`config.mk`:
```
export PLATFORM = ihp-sg13g2
export DESIGN_NAME = mult_div_unit
export DESIGN_NICKNAME = d
export VERILOG_FILES = /design/src/rtl/mips_pkg.sv /design/src/rtl/mult_div_unit.sv
export SDC_FILE = /design/constraint.sdc
export NUM_CORES = 1
export LEC_CHECK = 0
export ABC_AREA = 1
export BUFFER_PORTS_ARGS = -buffer_cell sg13g2_buf_1
export CORE_AREA = 20 20 274 277
export CTS_BUF_LIST = sg13g2_buf_4 sg13g2_buf_8 sg13g2_buf_16
export CTS_CLUSTER_SIZE = 7
export DETAILED_ROUTE_END_ITERATION = 10
export DIE_AREA = 0 0 294 297
export PLACE_DENSITY = 0.66
export SKIP_CTS_REPAIR_TIMING = 1
export SYNTH_ARGS = -nofsm -noshare
export SYNTH_HDL_FRONTEND = slang
export SYNTH_SLANG_ARGS = --single-unit
```
`constraint.sdc`:
```
create_clock -name clk -period 4.47 [get_ports clk]
set_input_delay 0.2235 -clock clk [delete_from_list [all_inputs] [get_ports clk]]
set_output_delay 0.2235 -clock clk [all_outputs]
set_load 0.01 [all_outputs]
```
`src/rtl/mips_pkg.sv`:
```
// Shared types and helpers for the MIPS multiply/divide unit.
// The operand width here is the default width of mult_div_unit.
package mips_pkg;

  localparam int MULDIV_WIDTH = 32;
  localparam int MULDIV_CNT_W = $clog2(MULDIV_WIDTH);

  typedef enum logic [1:0] {
    OP_MULT  = 2'd0,
    OP_MULTU = 2'd1,
    OP_DIV   = 2'd2,
    OP_DIVU  = 2'd3
  } muldiv_op_t;

  typedef enum logic [1:0] {
    IDLE    = 2'd0,
    COMPUTE = 2'd1,
    WB_LO   = 2'd2,
    WB_HI   = 2'd3
  } muldiv_state_t;

  // Magnitude of a two's complement value.
  // The most negative value maps to itself and reads correctly as unsigned.
  function automatic logic [MULDIV_WIDTH-1:0] twos_abs(input logic [MULDIV_WIDTH-1:0] x);
    return x[MULDIV_WIDTH-1] ? (~x + 1'b1) : x;
  endfunction

endpackage

```
`src/rtl/mult_div_unit.sv`:
```
// Iterative MULT/MULTU/DIV/DIVU unit feeding the HI/LO register file.
// Results are written back as LO first, then HI, over two cycles.
module mult_div_unit
  import mips_pkg::*;
#(
  parameter int WIDTH = MULDIV_WIDTH
) (
  input  logic             clk,
  input  logic             reset,
  input  logic             clk_enable,
  input  logic             start,
  input  logic [1:0]       op,
  input  logic [WIDTH-1:0] rs_value,
  input  logic [WIDTH-1:0] rt_value,
  output logic             busy,
  output logic [WIDTH-1:0] LO_output,
  output logic [WIDTH-1:0] HI_output,
  output logic             LO_write_enable,
  output logic             HI_write_enable,
  output logic [1:0]       dbg_state
);

  localparam int CNT_W = $clog2(WIDTH);

  // Handshake: start is accepted only when the unit is IDLE and clk_enable
  // is high; busy stays high from the next cycle until the unit is IDLE again.
  // A start seen while busy is dropped and not queued.

  muldiv_state_t          state_q, state_d;
  logic [CNT_W-1:0]       cnt_q, cnt_d;
  muldiv_op_t             op_q, op_d;
  logic [2*WIDTH-1:0]     acc_q, acc_d;
  logic [WIDTH-1:0]       divs_q, divs_d;
  logic [WIDTH-1:0]       rs_raw_q, rs_raw_d;
  logic                   neg_q, neg_d;
  logic                   negr_q, negr_d;
  logic [WIDTH-1:0]       lo_q, lo_d;
  logic [WIDTH-1:0]       hi_q, hi_d;

  muldiv_op_t             op_in;
  logic                   signed_in;
  logic                   is_div;
  logic [WIDTH:0]         mul_sum;
  logic [2*WIDTH-1:0]     mul_next;
  logic [WIDTH:0]         div_sh;
  logic [WIDTH:0]         div_diff;
  logic [2*WIDTH-1:0]     div_next;
  logic [2*WIDTH-1:0]     step;
  logic [2*WIDTH-1:0]     prod_fix;
  logic [WIDTH-1:0]       quot_fix;
  logic [WIDTH-1:0]       rem_fix;

  assign op_in     = muldiv_op_t'(op);
  assign signed_in = (op_in == OP_MULT) || (op_in == OP_DIV);
  assign is_div    = (op_q == OP_DIV) || (op_q == OP_DIVU);

  // Multiply: accumulator is {partial product, remaining multiplier bits}.
  assign mul_sum  = {1'b0, acc_q[2*WIDTH-1:WIDTH]} + {1'b0, (acc_q[0] ? divs_q : '0)};
  assign mul_next = {mul_sum, acc_q[WIDTH-1:1]};

  // Divide: accumulator is {partial remainder, dividend/quotient bits}.
  assign div_sh   = acc_q[2*WIDTH-1:WIDTH-1];
  assign div_diff = div_sh - {1'b0, divs_q};
  assign div_next = div_diff[WIDTH] ? {div_sh[WIDTH-1:0], acc_q[WIDTH-2:0], 1'b0}
                                    : {div_diff[WIDTH-1:0], acc_q[WIDTH-2:0], 1'b1};

  assign step     = is_div ? div_next : mul_next;
  assign prod_fix = neg_q ? (~step + 1'b1) : step;
  assign quot_fix = neg_q ? (~step[WIDTH-1:0] + 1'b1) : step[WIDTH-1:0];
  assign rem_fix  = negr_q ? (~step[2*WIDTH-1:WIDTH] + 1'b1) : step[2*WIDTH-1:WIDTH];

  always_comb begin
    state_d  = state_q;
    cnt_d    = cnt_q;
    op_d     = op_q;
    acc_d    = acc_q;
    divs_d   = divs_q;
    rs_raw_d = rs_raw_q;
    neg_d    = neg_q;
    negr_d   = negr_q;
    lo_d     = lo_q;
    hi_d     = hi_q;
    case (state_q)
      IDLE: begin
        if (start) begin
          state_d  = COMPUTE;
          cnt_d    = '0;
          op_d     = op_in;
          rs_raw_d = rs_value;
          acc_d    = {{WIDTH{1'b0}}, (signed_in ? twos_abs(rs_value) : rs_value)};
          divs_d   = signed_in ? twos_abs(rt_value) : rt_value;
          neg_d    = signed_in && (rs_value[WIDTH-1] ^ rt_value[WIDTH-1]);
          negr_d   = signed_in && rs_value[WIDTH-1];
        end
      end
      COMPUTE: begin
        acc_d = step;
        cnt_d = cnt_q + 1'b1;
        if (cnt_q == CNT_W'(WIDTH - 1)) begin
          state_d = WB_LO;
          cnt_d   = '0;
          if (!is_div) begin
            lo_d = prod_fix[WIDTH-1:0];
            hi_d = prod_fix[2*WIDTH-1:WIDTH];
          end else if (divs_q == '0) begin
            // Divide by zero bypasses the sign fix and returns the raw dividend.
            lo_d = '1;
            hi_d = rs_raw_q;
          end else begin
            lo_d = quot_fix;
            hi_d = rem_fix;
          end
        end
      end
      WB_LO:   state_d = WB_HI;
      WB_HI:   state_d = IDLE;
      default: state_d = IDLE;
    endcase
  end

  always_ff @(posedge clk) begin
    if (reset) begin
      state_q  <= IDLE;
      cnt_q    <= '0;
      op_q     <= OP_MULT;
      acc_q    <= '0;
      divs_q   <= '0;
      rs_raw_q <= '0;
      neg_q    <= 1'b0;
      negr_q   <= 1'b0;
      lo_q     <= '0;
      hi_q     <= '0;
    end else if (clk_enable) begin
      state_q  <= state_d;
      cnt_q    <= cnt_d;
      op_q     <= op_d;
      acc_q    <= acc_d;
      divs_q   <= divs_d;
      rs_raw_q <= rs_raw_d;
      neg_q    <= neg_d;
      negr_q   <= negr_d;
      lo_q     <= lo_d;
      hi_q     <= hi_d;
    end
  end

  assign busy            = (state_q != IDLE);
  assign LO_write_enable = (state_q == WB_LO);
  assign HI_write_enable = (state_q == WB_HI);
  assign LO_output       = lo_q;
  assign HI_output       = hi_q;
  assign dbg_state       = state_q;

endmodule
```
# Yosys cells after proc, flatten, opt, wreduce, memory -nomap -nowiden
# Cells that the tools add are included.
# word_totals
ff_bits	203
input_bits	70
output_inout_bits	69
word_cells	68
# classes
addsub	8
n_eq_ne	9
n_mux	22
bitwise_logic	6
n_reduce_logical	13
# op_table
cell	count
$mux W32	11
$mux W64	4
$add A32 B1 Y32 const B	4
$not A32 Y32	4
$pmux W64 S2	1
$add A64 B1 Y64 const B	1
$not A64 Y64	1
$add A32 B32 Y33	1
$sub A33 B32 Y33	1
$logic_not A32 Y1	1
$reduce_and A3 Y1	4
$eq A2 B2 Y1 const B	5
$mux W5	2
$pmux W5 S2	1
$pmux W2 S4	1
$add A5 B1 Y5 const B	1
$eq A5 B5 Y1 const B	1
$logic_not A2 Y1	2
$mux W2	2
$ne A2 B2 Y1 const B	2
$reduce_bool A2 Y1	2
$eq A2 B1 Y1 const B	1
$logic_and A1 B1 Y1	2
$logic_or A1 B1 Y1	2
$xor A1 B1 Y1	1

# Depth between registers and ports, before layout
# Gate-level depths: netlist (run 1).
# depth
ltp_word	8
depth_mapped	53
mapped_depth_nobuf	48

# Least setup slack after synthesis (run 1)
# Ideal clock, no wire load.
# synth_path
path_kind	reg2reg
from	register divs_q[0]
to	register hi_q[23] (netlist: HI_output[23])
setup_time_ps	124
arrival_time_ps	3402
t_required_ps	4346
setup_slack_ps	945
stages_incl_launch_ff	49
path_buffers	7
synth_period_minus_slack_ps	3525
cell_sequence	dfrbpq_1 buf_16 inv_8 nor2_2 o21ai_1 nand2_2 nand2_2 nand3_1 nand2_2 nand3_1 nand2_2 nand3_1 nand2_2 nand3_1 nand2_2 nand3_1 nand2_2 nand3_1 (+13 left out) buf_8 a21oi_1 buf_4 buf_4 nand2_1 nand3_1 buf_4 nor2_2 nand2_1 nor2_2 nand3_1 buf_4 o21ai_1 buf_4 nand2_2 nand2_1 nand3_1 a21oi_1
# synth_between
elab_chain_len	8
elab_cells_between_ends	14
classes_between	add/sub (4); mux (7); bitwise (2); reduce/logical (1)
# synth_rtl
element	line_no	text
start, declared	mult_div_unit.sv:33	logic [WIDTH-1:0] divs_q, divs_d;
start signal, assigned	mult_div_unit.sv:138	divs_q <= divs_d;
$sub A33 B32 Y33 or $mux W32 (tied branches)	mult_div_unit.sv:63, mult_div_unit.sv:58	
$mux W64 or $add A32 B32 Y33 (tied branches)	mult_div_unit.sv:64, mult_div_unit.sv:58	
$mux W64	mult_div_unit.sv:67	assign step = is_div ? div_next : mul_next;
$not A32 Y32	mult_div_unit.sv:70	assign rem_fix = negr_q ? (~step[2*WIDTH-1:WIDTH] + 1'b1) : step[2*WIDTH-1:WIDTH];
$add A32 B1 Y32	mult_div_unit.sv:70	
$mux W32	mult_div_unit.sv:70	
$mux W32	mult_div_unit.sv:105	end else if (divs_q == '0) begin
$mux W32 *	mult_div_unit.sv:102	if (!is_div) begin
end signal, assigned	mult_div_unit.sv:143	hi_q <= hi_d;
end, declared	mult_div_unit.sv:38	logic [WIDTH-1:0] hi_q, hi_d;
# Mark *: on every way between the ends. The rest lies on a longest branch, timed or not.
# A chain may end at the register's enable or synchronous reset.

# Final worst setup path (run 1)
# layout_path
from	register acc_q[32]
to	register hi_q[19] (netlist: HI_output[19])
# layout_between
elab_chain_len	8
elab_cells_between_ends	12
classes_between	add/sub (4); mux (6); bitwise (2)
# layout_rtl
element	line_no	text
start, declared	mult_div_unit.sv:32	logic [2*WIDTH-1:0] acc_q, acc_d;
start signal, assigned	mult_div_unit.sv:126	acc_q <= '0;
start signal, assigned	mult_div_unit.sv:137	acc_q <= acc_d;
$sub A33 B32 Y33	mult_div_unit.sv:63	assign div_diff = div_sh - {1'b0, divs_q};
$mux W64	mult_div_unit.sv:64	assign div_next = div_diff[WIDTH] ? {div_sh[WIDTH-1:0], acc_q[WIDTH-2:0], 1'b0}
$mux W64 *	mult_div_unit.sv:67	
$not A32 Y32	mult_div_unit.sv:70	
$add A32 B1 Y32	mult_div_unit.sv:70	
$mux W32	mult_div_unit.sv:70	
$mux W32	mult_div_unit.sv:105	
$mux W32 *	mult_div_unit.sv:102	
# Marks and branches as above.

==> metrics.cfg, run 1 <==
[global_routing]
grtUsageTotal_pct = 11.10
antenna_found_initial = 0
grt_max_degree = 9
grt-ovfl-total = 0
grt_pass1_vias = 16900
grt_first_pass_wirelength_um = 114200

[timing]
slew_viol_final = 0
setup_viol = 0
finalCriticalPeriod_ns = 4.170
fin_tns_setup_ns = 0
finalClockSkew_ns = 0.009305
fin_crit_sh_pct = 93.30
worst_slew_pin_slew_ns = 0.5368
postLayoutSetupSlackWorst_ns = 0.2995
slew_headroom_pct = 78.59
fmax_mhz = 239.8
hold_violations = 0
drv_fanout = 0

[setup_path]
cp_max_fo = 6
critPathKind = reg -> reg
end_kind = register
cpMostUsedCell = nand2_2
cp.required_ns = 4.64
critPathSlowestCell = dfrbpq_1
start_kind = register
critical_path_arrival_ns = 4.34
slowest_delay_ns = 0.23

[power_and_ir_drop]
pwr-share-seq_pct = 49.1
switching_share_pct = 23.96
vdd_drop_max_uv = 4071
p_comb_share_pct = 17.3
powerDensity_nw_per_um2 = 156.6
p_int_uw = 4053
clockPowerShare_pct = 33.6
p_sw_uw = 1278
leakagePower_uw = 2.005

[detailed_routing]
drc = 0
dr.first_iter.drc_count = 1053
routed-via-count = 17440
vias_per_cell = 6.041
wirelength_um = 75480
ant_nets = 0
avgRoutedWirePerCell_um = 26.15
drt_first_pass_iters = 5

[outcome]
outcome = finished, final reports clean

[clock_tree]
clk_latency_ns = 0.30
htree_num_levels = 3
cts_tree = built
cts_buffer_depth = 3
numClockSinks = 202
cts_buffers = 38
clock-root-buffer = buf_8
clkSlewWorstSetupHoldPaths_ns = 0.02

[layout]
antennaDiodeCount = 0
drive_above_1_share_pct = 5.369
fillCellCount = 3916
seqCellArea_um2 = 9899
multi_input_area_um2 = 17010
fin_area_um2 = 34060
area_growth_pct = 11.34
fin_nets = 2955

[floorplanning]
io_pins = 139
die_w_um = 294
die_h_um = 297
rows = 67
tap_cells = 0
die_area_um2 = 87320
initial_core_util_pct = 47.65
core_area_um2 = 64190

[place]
portBuffers = 138
hpwl_um = 62250
placed_area_um2 = 32110
dpl_worst_slack_ns = 0.3144
gp_congestion = 0.5334

[yosys]
synth_area_leaders = dfrbpq_1 (32%), a21oi_1 (9.6%), nand2_1 (9.3%)
yosysUniqueCellTypes = 35
seq_area_frac_synth_pct = 32.35
yosysWarningCount = 1
synth_top_cell_by_area = dfrbpq_1
synth_flop_cell = dfrbpq_1
synthMuxAreaShare_pct = 0
synth-simple-area-share_pct = 28.07
syn_inst = 2523
synth_comb_area_leader = simple AND/OR/NAND/NOR gates
ys_seq_elements = 202
avgSynthCellArea_um2 = 12.12
ys_top_cells_by_count = nand2_1 (390), a21oi_1 (323), o21ai_1 (254)
synth_top_area_share_pct = 32.35
synth-compound-area-share_pct = 20.48
synth.most_common_cell = nand2_1
synth_xor_area_share_pct = 7.024
synth_area_um2 = 30590

[worst_hold_path]
hold_path.class = in -> reg

[flow_run]
cap_viol_max_count = 0

## routing by layer
metal	wire length [µm]	vias to the layer above	GRT usage, %
Metal1	-	8908	-
Metal2	37840	7870	27.33
Metal3	32600	646	17.54
Metal4	4669	16	0.2671
Metal5	372	-	0.1507
## sequential cells by signal (all words and copies together), names as in the netlist
signal	cells
cnt_q	5
negr_q	1
rs_raw_q	32
dbg_state	2
HI_output	32
neg_q	1
op_q	1
acc_q	64
LO_output	32
divs_q	32
## area by class of cell
class / count / share of cell area (%)
tie cells: 202 / 4.305
flip-flops and latches: 202 / 29.07
inverters: 251 / 4.161
multi-input cells: 1842 / 49.94
clock buffers: 41 / 4.885
repair buffers: 348 / 7.624
clock inverters: 1 / 0.01598
## cell families after synthesis
logic type,after synthesis
simple gates,1030
flops,202
other cells,1
buf+inv,478
compound gates,664
xor+xnor,148
## worst paths after layout
kind	start	endpoint	slack (ns)	cells past startpoint
hold / removal	rs_value[2]	rs_raw_q[2]$_SDFFE_PP0P_	0.13	3
setup / recovery	acc_q[32]$_SDFFE_PP0P_	HI_output[19]$_SDFFE_PP0P_	0.30	43
hold reg to reg	acc_q[1]$_SDFFE_PP0P_	acc_q[1]$_SDFFE_PP0P_	0.30	2
setup reg to reg	acc_q[32]$_SDFFE_PP0P_	HI_output[19]$_SDFFE_PP0P_	0.30	43
## power groups by stage
stage,clock (µW),combinational (µW),sequential (µW)
4_1_cts,1810,876,2620
2_1_floorplan,0,713,2600
5_1_grt,1880,1020,2620
3_3_place_gp,0,863,2630
3_5_place_dp,0,872,2640
6_report,1790,922,2620
## metrics by stage
step           total power (µW)  utilization (%)  std cells  hold WS, ns
4_1_cts                    5301            52.63       2860      0.09721
2_1_floorplan              3309                -       2724       0.2686
6_report                   5333            53.06       2887       0.1282
5_1_grt                    5524            53.06       2887      0.08690
3_3_place_gp               3498            50.03       2818       0.2843
3_5_place_dp               3507            50.03       2818       0.2928
## critical path: cells and delay by family (launching register included)
family | cells | cell delay, ns
and+or+nand+nor | 38 | 3.14
buffers and inverters | 3 | 0.39
AOI/OAI and AO/OA | 2 | 0.26
DFF | 1 | 0.23
## layout by cell type (no fill, tap or decap), types with 120 or more instances in the layout
cell        n
nand3_1   153
xnor2_1   120
a21oi_1   323
dfrbpq_1  200
nand2_1   389
tiehi     202
buf_1     337
nor2_1    218
inv_1     236
o21ai_1   254
Power figures use the tool's default switching activity.
==> run 2, diff against run 1 <==
--- a/config.mk
+++ b/config.mk
@@ -17,3 +17,4 @@
 export SYNTH_ARGS = -nofsm -noshare
 export SYNTH_HDL_FRONTEND = slang
 export SYNTH_SLANG_ARGS = --single-unit
+export TNS_END_PERCENT = 1
==> constraint.sdc (replaced) <==
create_clock -name clk -period 4.47 [get_ports clk]
set_input_delay 0.894 -clock clk [delete_from_list [all_inputs] [get_ports clk]]
set_output_delay 0.894 -clock clk [all_outputs]
set_load 0.01 [all_outputs]
==> run 2 against run 1 <==
Net effect:
- hold slack gained 0.18 ns
- sequential share of layout area shrank 0.25 points
- highest routed layer unchanged
- via count grew 0.66%
- combinational power grew 0.5%
- global-route usage grew 0.18 points
- routed wire length grew 0.84%
==> metrics.cfg, run 2 (synthesized netlist as in run 1, its figures left out) <==
[clock_tree]
cts_buffers = 38
numClockSinks = 202
clkSlewWorstSetupHoldPaths_ns = 0.02
cts_buffer_depth = 3
clock-root-buffer = buf_8
cts_tree = built
clk_latency_ns = 0.30
htree_num_levels = 3

[worst_hold_path]
hold_path.class = reg -> reg
hold_depth = 2

[floorplanning]
rows = 67
io_pins = 139
die_area_um2 = 87320
initial_core_util_pct = 47.65
core_area_um2 = 64190
tap_cells = 0
die_w_um = 294
die_h_um = 297

[place]
portBuffers = 138
hpwl_um = 62860
placed_area_um2 = 32250
gp_congestion = 0.5343
dpl_worst_slack_ns = 0.02673

[timing]
fmax_mhz = 240.6
slew_viol_final = 0
setup_viol = 0
hold-worst-slack_ns = 0.3065
worst_slew_pin_slew_ns = 0.4049
finalCriticalPeriod_ns = 4.157
fin_crit_sh_pct = 92.99
slew_headroom_pct = 83.85
postLayoutSetupSlackWorst_ns = 0.3132
drv_fanout = 0
finalClockSkew_ns = 0.01246
hold_violations = 0
rsz0062_at_grt = yes

[flow_run]
cap_viol_max_count = 0

[layout]
seqCellArea_um2 = 9899
antennaDiodeCount = 0
fillCellCount = 3899
utilization_pct = 53.52
top_register = acc_q
final_common_cell = nand2_1
largest_reg_flops = 64
area_growth_pct = 12.31
mostFrequentLayoutCells = nand2_1 (384), buf_1 (355), a21oi_1 (321)
fin_nets = 2979
multi_input_area_um2 = 17130
drive_above_1_share_pct = 6.390
fin_area_um2 = 34350

[detailed_routing]
dr.first_iter.drc_count = 1028
metal3_wirelength_um = 33090
drc = 0
highest_layer = Metal5
drt_first_pass_iters = 4
avgRoutedWirePerCell_um = 26.15
ant_nets = 0
wirelength_um = 76120
routed-via-count = 17560
vias_per_cell = 6.031
wl_metal4_um = 4038
wl_metal2_um = 38960

[power_and_ir_drop]
vdd_drop_max_uv = 5768
powerDensity_nw_per_um2 = 155.4
leakagePower_uw = 1.990
fin_total_pwr_uw = 5340

[setup_path]
critPathSlowestCell = dfrbpq_2
start_kind = register
cp_num_buf_inv = 4
critPathKind = reg -> reg
cp.depth = 45
critPathTopFamily = simple AND/OR/NAND/NOR gates
end_kind = register
cp.required_ns = 4.64
critical_path_arrival_ns = 4.32
cpMostUsedCell = nand2_2
cp_max_fo = 7
slowest_delay_ns = 0.23
r2r_cells = 45

[global_routing]
grt_first_pass_wirelength_um = 116500
antenna_found_initial = 0
grt_pass1_vias = 17320
grt-ovfl-total = 0
grt_max_degree = 9
grtUsageTotal_pct = 11.27

[outcome]
outcome = finished, final reports clean

run 2: cell count changes in the layout (fill, tap and decap cells not counted), moves of 4 or more:
cell     delta
buf_1      +18
buf_2       +8
nand2_1     -5
nand2_2     +5
nor2_1      -4
nor2_2      +4
nor2b_1     -7
nor2b_2     +7
nor3_1      -4
nor3_2      +4
run 2: worst paths after layout:
check        slack, ns                    from                          to
max               0.31  divs_q[0]$_SDFFE_PP0P_  HI_output[21]$_SDFFE_PP0P_
min               0.31   acc_q[1]$_SDFFE_PP0P_       acc_q[1]$_SDFFE_PP0P_
max reg2reg       0.31  divs_q[0]$_SDFFE_PP0P_  HI_output[21]$_SDFFE_PP0P_
min reg2reg       0.31   acc_q[1]$_SDFFE_PP0P_       acc_q[1]$_SDFFE_PP0P_
run 2: layout make-up:
class	count	share of cell area [%]
Clock buffer	41	4.843
Clock inverter	1	0.01585
Inverter	251	4.130
Multi-Input combinational cell	1842	49.86
Sequential cell	202	28.82
Tie cell	202	4.268
Timing Repair Buffer	372	8.065
run 2: metal layers:
| metal | global-route usage, % | vias to the layer above |
|---|---|---|
| Metal4 | 0.4322 | 4 |
| Metal5 | 0 | - |
| Metal1 | - | 8957 |
| Metal3 | 18.00 | 561 |
| Metal2 | 27.56 | 8033 |
run 2: power breakdown:
| group | internal [µW] | switching, µW |
|---|---|---|
| Combinational | 311 | 615 |
| Clock | 1190 | 610 |
| Sequential | 2560 | 57.2 |
run 2: through the flow:
| step | std cells | TNS, ns |
|---|---|---|
| after CTS | 2880 | 0 |
| after floorplan | 2724 | 0 |
| after detailed placement | 2838 | 0 |
| final | 2911 | 0 |
| after global placement | 2838 | 0 |
| after global routing | 2911 | -0.1294 |
run 2: worst register-to-register path: cells and delay by family, from the launching register on:
family / cells / stage delay (ns)
buffers and inverters: 4 / 0.34
AND/OR/NAND/NOR: 35 / 2.69
AO/OA/AOI/OAI: 5 / 0.63
flip-flops: 1 / 0.23
XOR/XNOR: 1 / 0.14
==> run 3, diff against run 2 <==
==> constraint.sdc (replaced) <==
create_clock -name clk -period 3.83 [get_ports clk]
set_input_delay 0.766 -clock clk [delete_from_list [all_inputs] [get_ports clk]]
set_output_delay 0.766 -clock clk [all_outputs]
set_load 0.01 [all_outputs]
==> run 3 against run 2 <==
Net effect:
- the flow now finishes with violations (setup timing)
- sequential share of layout area down 1.1 points
- clock-buffer cell count unchanged
- first-iteration DRC count grew 0.29%
- sequential power increased by 16%
- routed wire length rose by 0.83%
- combinational power up 25%
- power up 18%
- utilization is 2.2 points higher
- setup slack got worse by 0.57 ns
- via count increased by 4.0%
- cell area grew 4.2%
- non-clock buffer count increased by 180
==> metrics.cfg, run 3 (synthesized netlist as in run 1, its figures left out) <==
[clock_tree]
clk_latency_ns = 0.30
clock-root-buffer = buf_8
cts_buffers = 38
cts_buffer_depth = 3
clkSlewWorstSetupHoldPaths_ns = 0.02
numClockSinks = 202
htree_num_levels = 3
cts_tree = built

[layout]
area_growth_pct = 16.97
mostFrequentLayoutCells = buf_1 (514), nand2_1 (382), a21oi_1 (321)
seqCellArea_um2 = 9905
final_common_cell = buf_1
largest_reg_flops = 64
fin_nets = 3159
fillCellCount = 3869
antennaDiodeCount = 0
drive_above_1_share_pct = 6.762
utilization_pct = 55.74
fin_area_um2 = 35780
top_register = acc_q
multi_input_area_um2 = 17130

[setup_path]
critPathLaunch = divs_q[1]$_SDFFE_PP0P_
r2r_cells = 44
cp_max_fo = 6
critPathSlowestCell = nand3_1
critPathKind = reg -> reg
cpMostUsedCell = nand2_2
rr_startpoint = divs_q[1]$_SDFFE_PP0P_
start_kind = register
slowest_delay_ns = 0.24
end_kind = register
critical_path_arrival_ns = 4.26
cp.required_ns = 4.00

[global_routing]
grt-ovfl-total = 0
grt_pass1_vias = 17680
antenna_found_initial = 0
grt_first_pass_wirelength_um = 117100
grtUsageTotal_pct = 11.29
grt_max_degree = 9

[floorplanning]
tap_cells = 0
rows = 67
io_pins = 139
die_w_um = 294
core_area_um2 = 64190
die_h_um = 297
initial_core_util_pct = 47.65
die_area_um2 = 87320

[detailed_routing]
ant_nets = 0
drt_first_pass_iters = 4
drc = 0
routed-via-count = 18250
wirelength_um = 76750
vias_per_cell = 5.905
dr.first_iter.drc_count = 1031
avgRoutedWirePerCell_um = 24.83

[power_and_ir_drop]
switching_share_pct = 24.10
powerDensity_nw_per_um2 = 176.3
p_sw_uw = 1520
pwr-share-seq_pct = 48.3
vdd_drop_max_uv = 12480
p_int_uw = 4787
clockPowerShare_pct = 33.2
leakagePower_uw = 1.908
p_comb_share_pct = 18.4

[timing]
setup_viol = 34
slew_headroom_pct = 79.08
finalCriticalPeriod_ns = 4.086
rsz0062_at_grt = yes
finalClockSkew_ns = 0.006310
fin_crit_sh_pct = 106.7
fin_tns_setup_ns = -4.612
worst_slew_pin_slew_ns = 0.5246
slew_viol_final = 0
hold_violations = 0
fmax_mhz = 244.7
drv_fanout = 0
postLayoutSetupSlackWorst_ns = -0.2562

[worst_hold_path]
hold_depth = 2
hold_start = acc_q[1]$_SDFFE_PP0P_
hold_path.class = reg -> reg

[outcome]
outcome = complete, but fails checks
violations = setup timing

[flow_run]
cap_viol_max_count = 0

[place]
placed_area_um2 = 33790
dpl_worst_slack_ns = -0.2730
portBuffers = 138
gp_congestion = 0.5352
hpwl_um = 63730

run 3: changes by cell type in the layout (fill, tap and decap cells not counted), sizes merged:
cell | previous run | this run
buf | 413 | 593
run 3: worst max-delay path: cells and delay by family, from the launching register on:
kind | cells | cell delay, ns
simple gates | 37 | 3.02
compound gates | 3 | 0.33
buf+inv | 4 | 0.44
flops | 1 | 0.18
run 3: layout make-up:
type                    count  area share, %
flip-flops and latches    202          27.68
inverters                 251          3.956
repair buffers            552          11.71
clock inverters             1        0.01521
multi-input cells        1842          47.88
clock buffers              41          4.650
tie cells                 202          4.098
run 3: metrics by stage:
stage | hold WS (ns) | cells | power (µW)
2_1_floorplan | 0.2686 | 2724 | 3862
3_3_place_gp | 0.2929 | 3033 | 4167
3_5_place_dp | 0.2966 | 3033 | 4186
4_1_cts | 0.3041 | 3075 | 6278
5_1_grt | 0.3149 | 3091 | 6537
6_report | 0.3066 | 3091 | 6309
run 3: worst paths after layout:
path                            slack, ns                         end
worst max-delay path                -0.26  HI_output[23]$_SDFFE_PP0P_
worst min-delay path                 0.31       acc_q[1]$_SDFFE_PP0P_
worst max register to register      -0.26  HI_output[23]$_SDFFE_PP0P_
worst min register to register       0.31       acc_q[1]$_SDFFE_PP0P_
run 3: power by group through the flow:
stage                     clock network (µW)  logic [µW]  registers (µW)
after floorplan                            0         832            3030
after global placement                     0        1100            3070
after detailed placement                   0        1120            3070
after CTS                               2110        1120            3050
after global routing                    2190        1290            3060
final                                   2100        1160            3050
run 3: layer usage:
| metal | wire length [µm] | up-vias | GRT usage [%] |
|---|---|---|---|
| Metal3 | 32730 | 657 | 17.55 |
| Metal1 | - | 9331 | - |
| Metal2 | 39150 | 8254 | 28.32 |
| Metal4 | 4785 | 11 | 0.3108 |
| Metal5 | 88 | - | 0 |
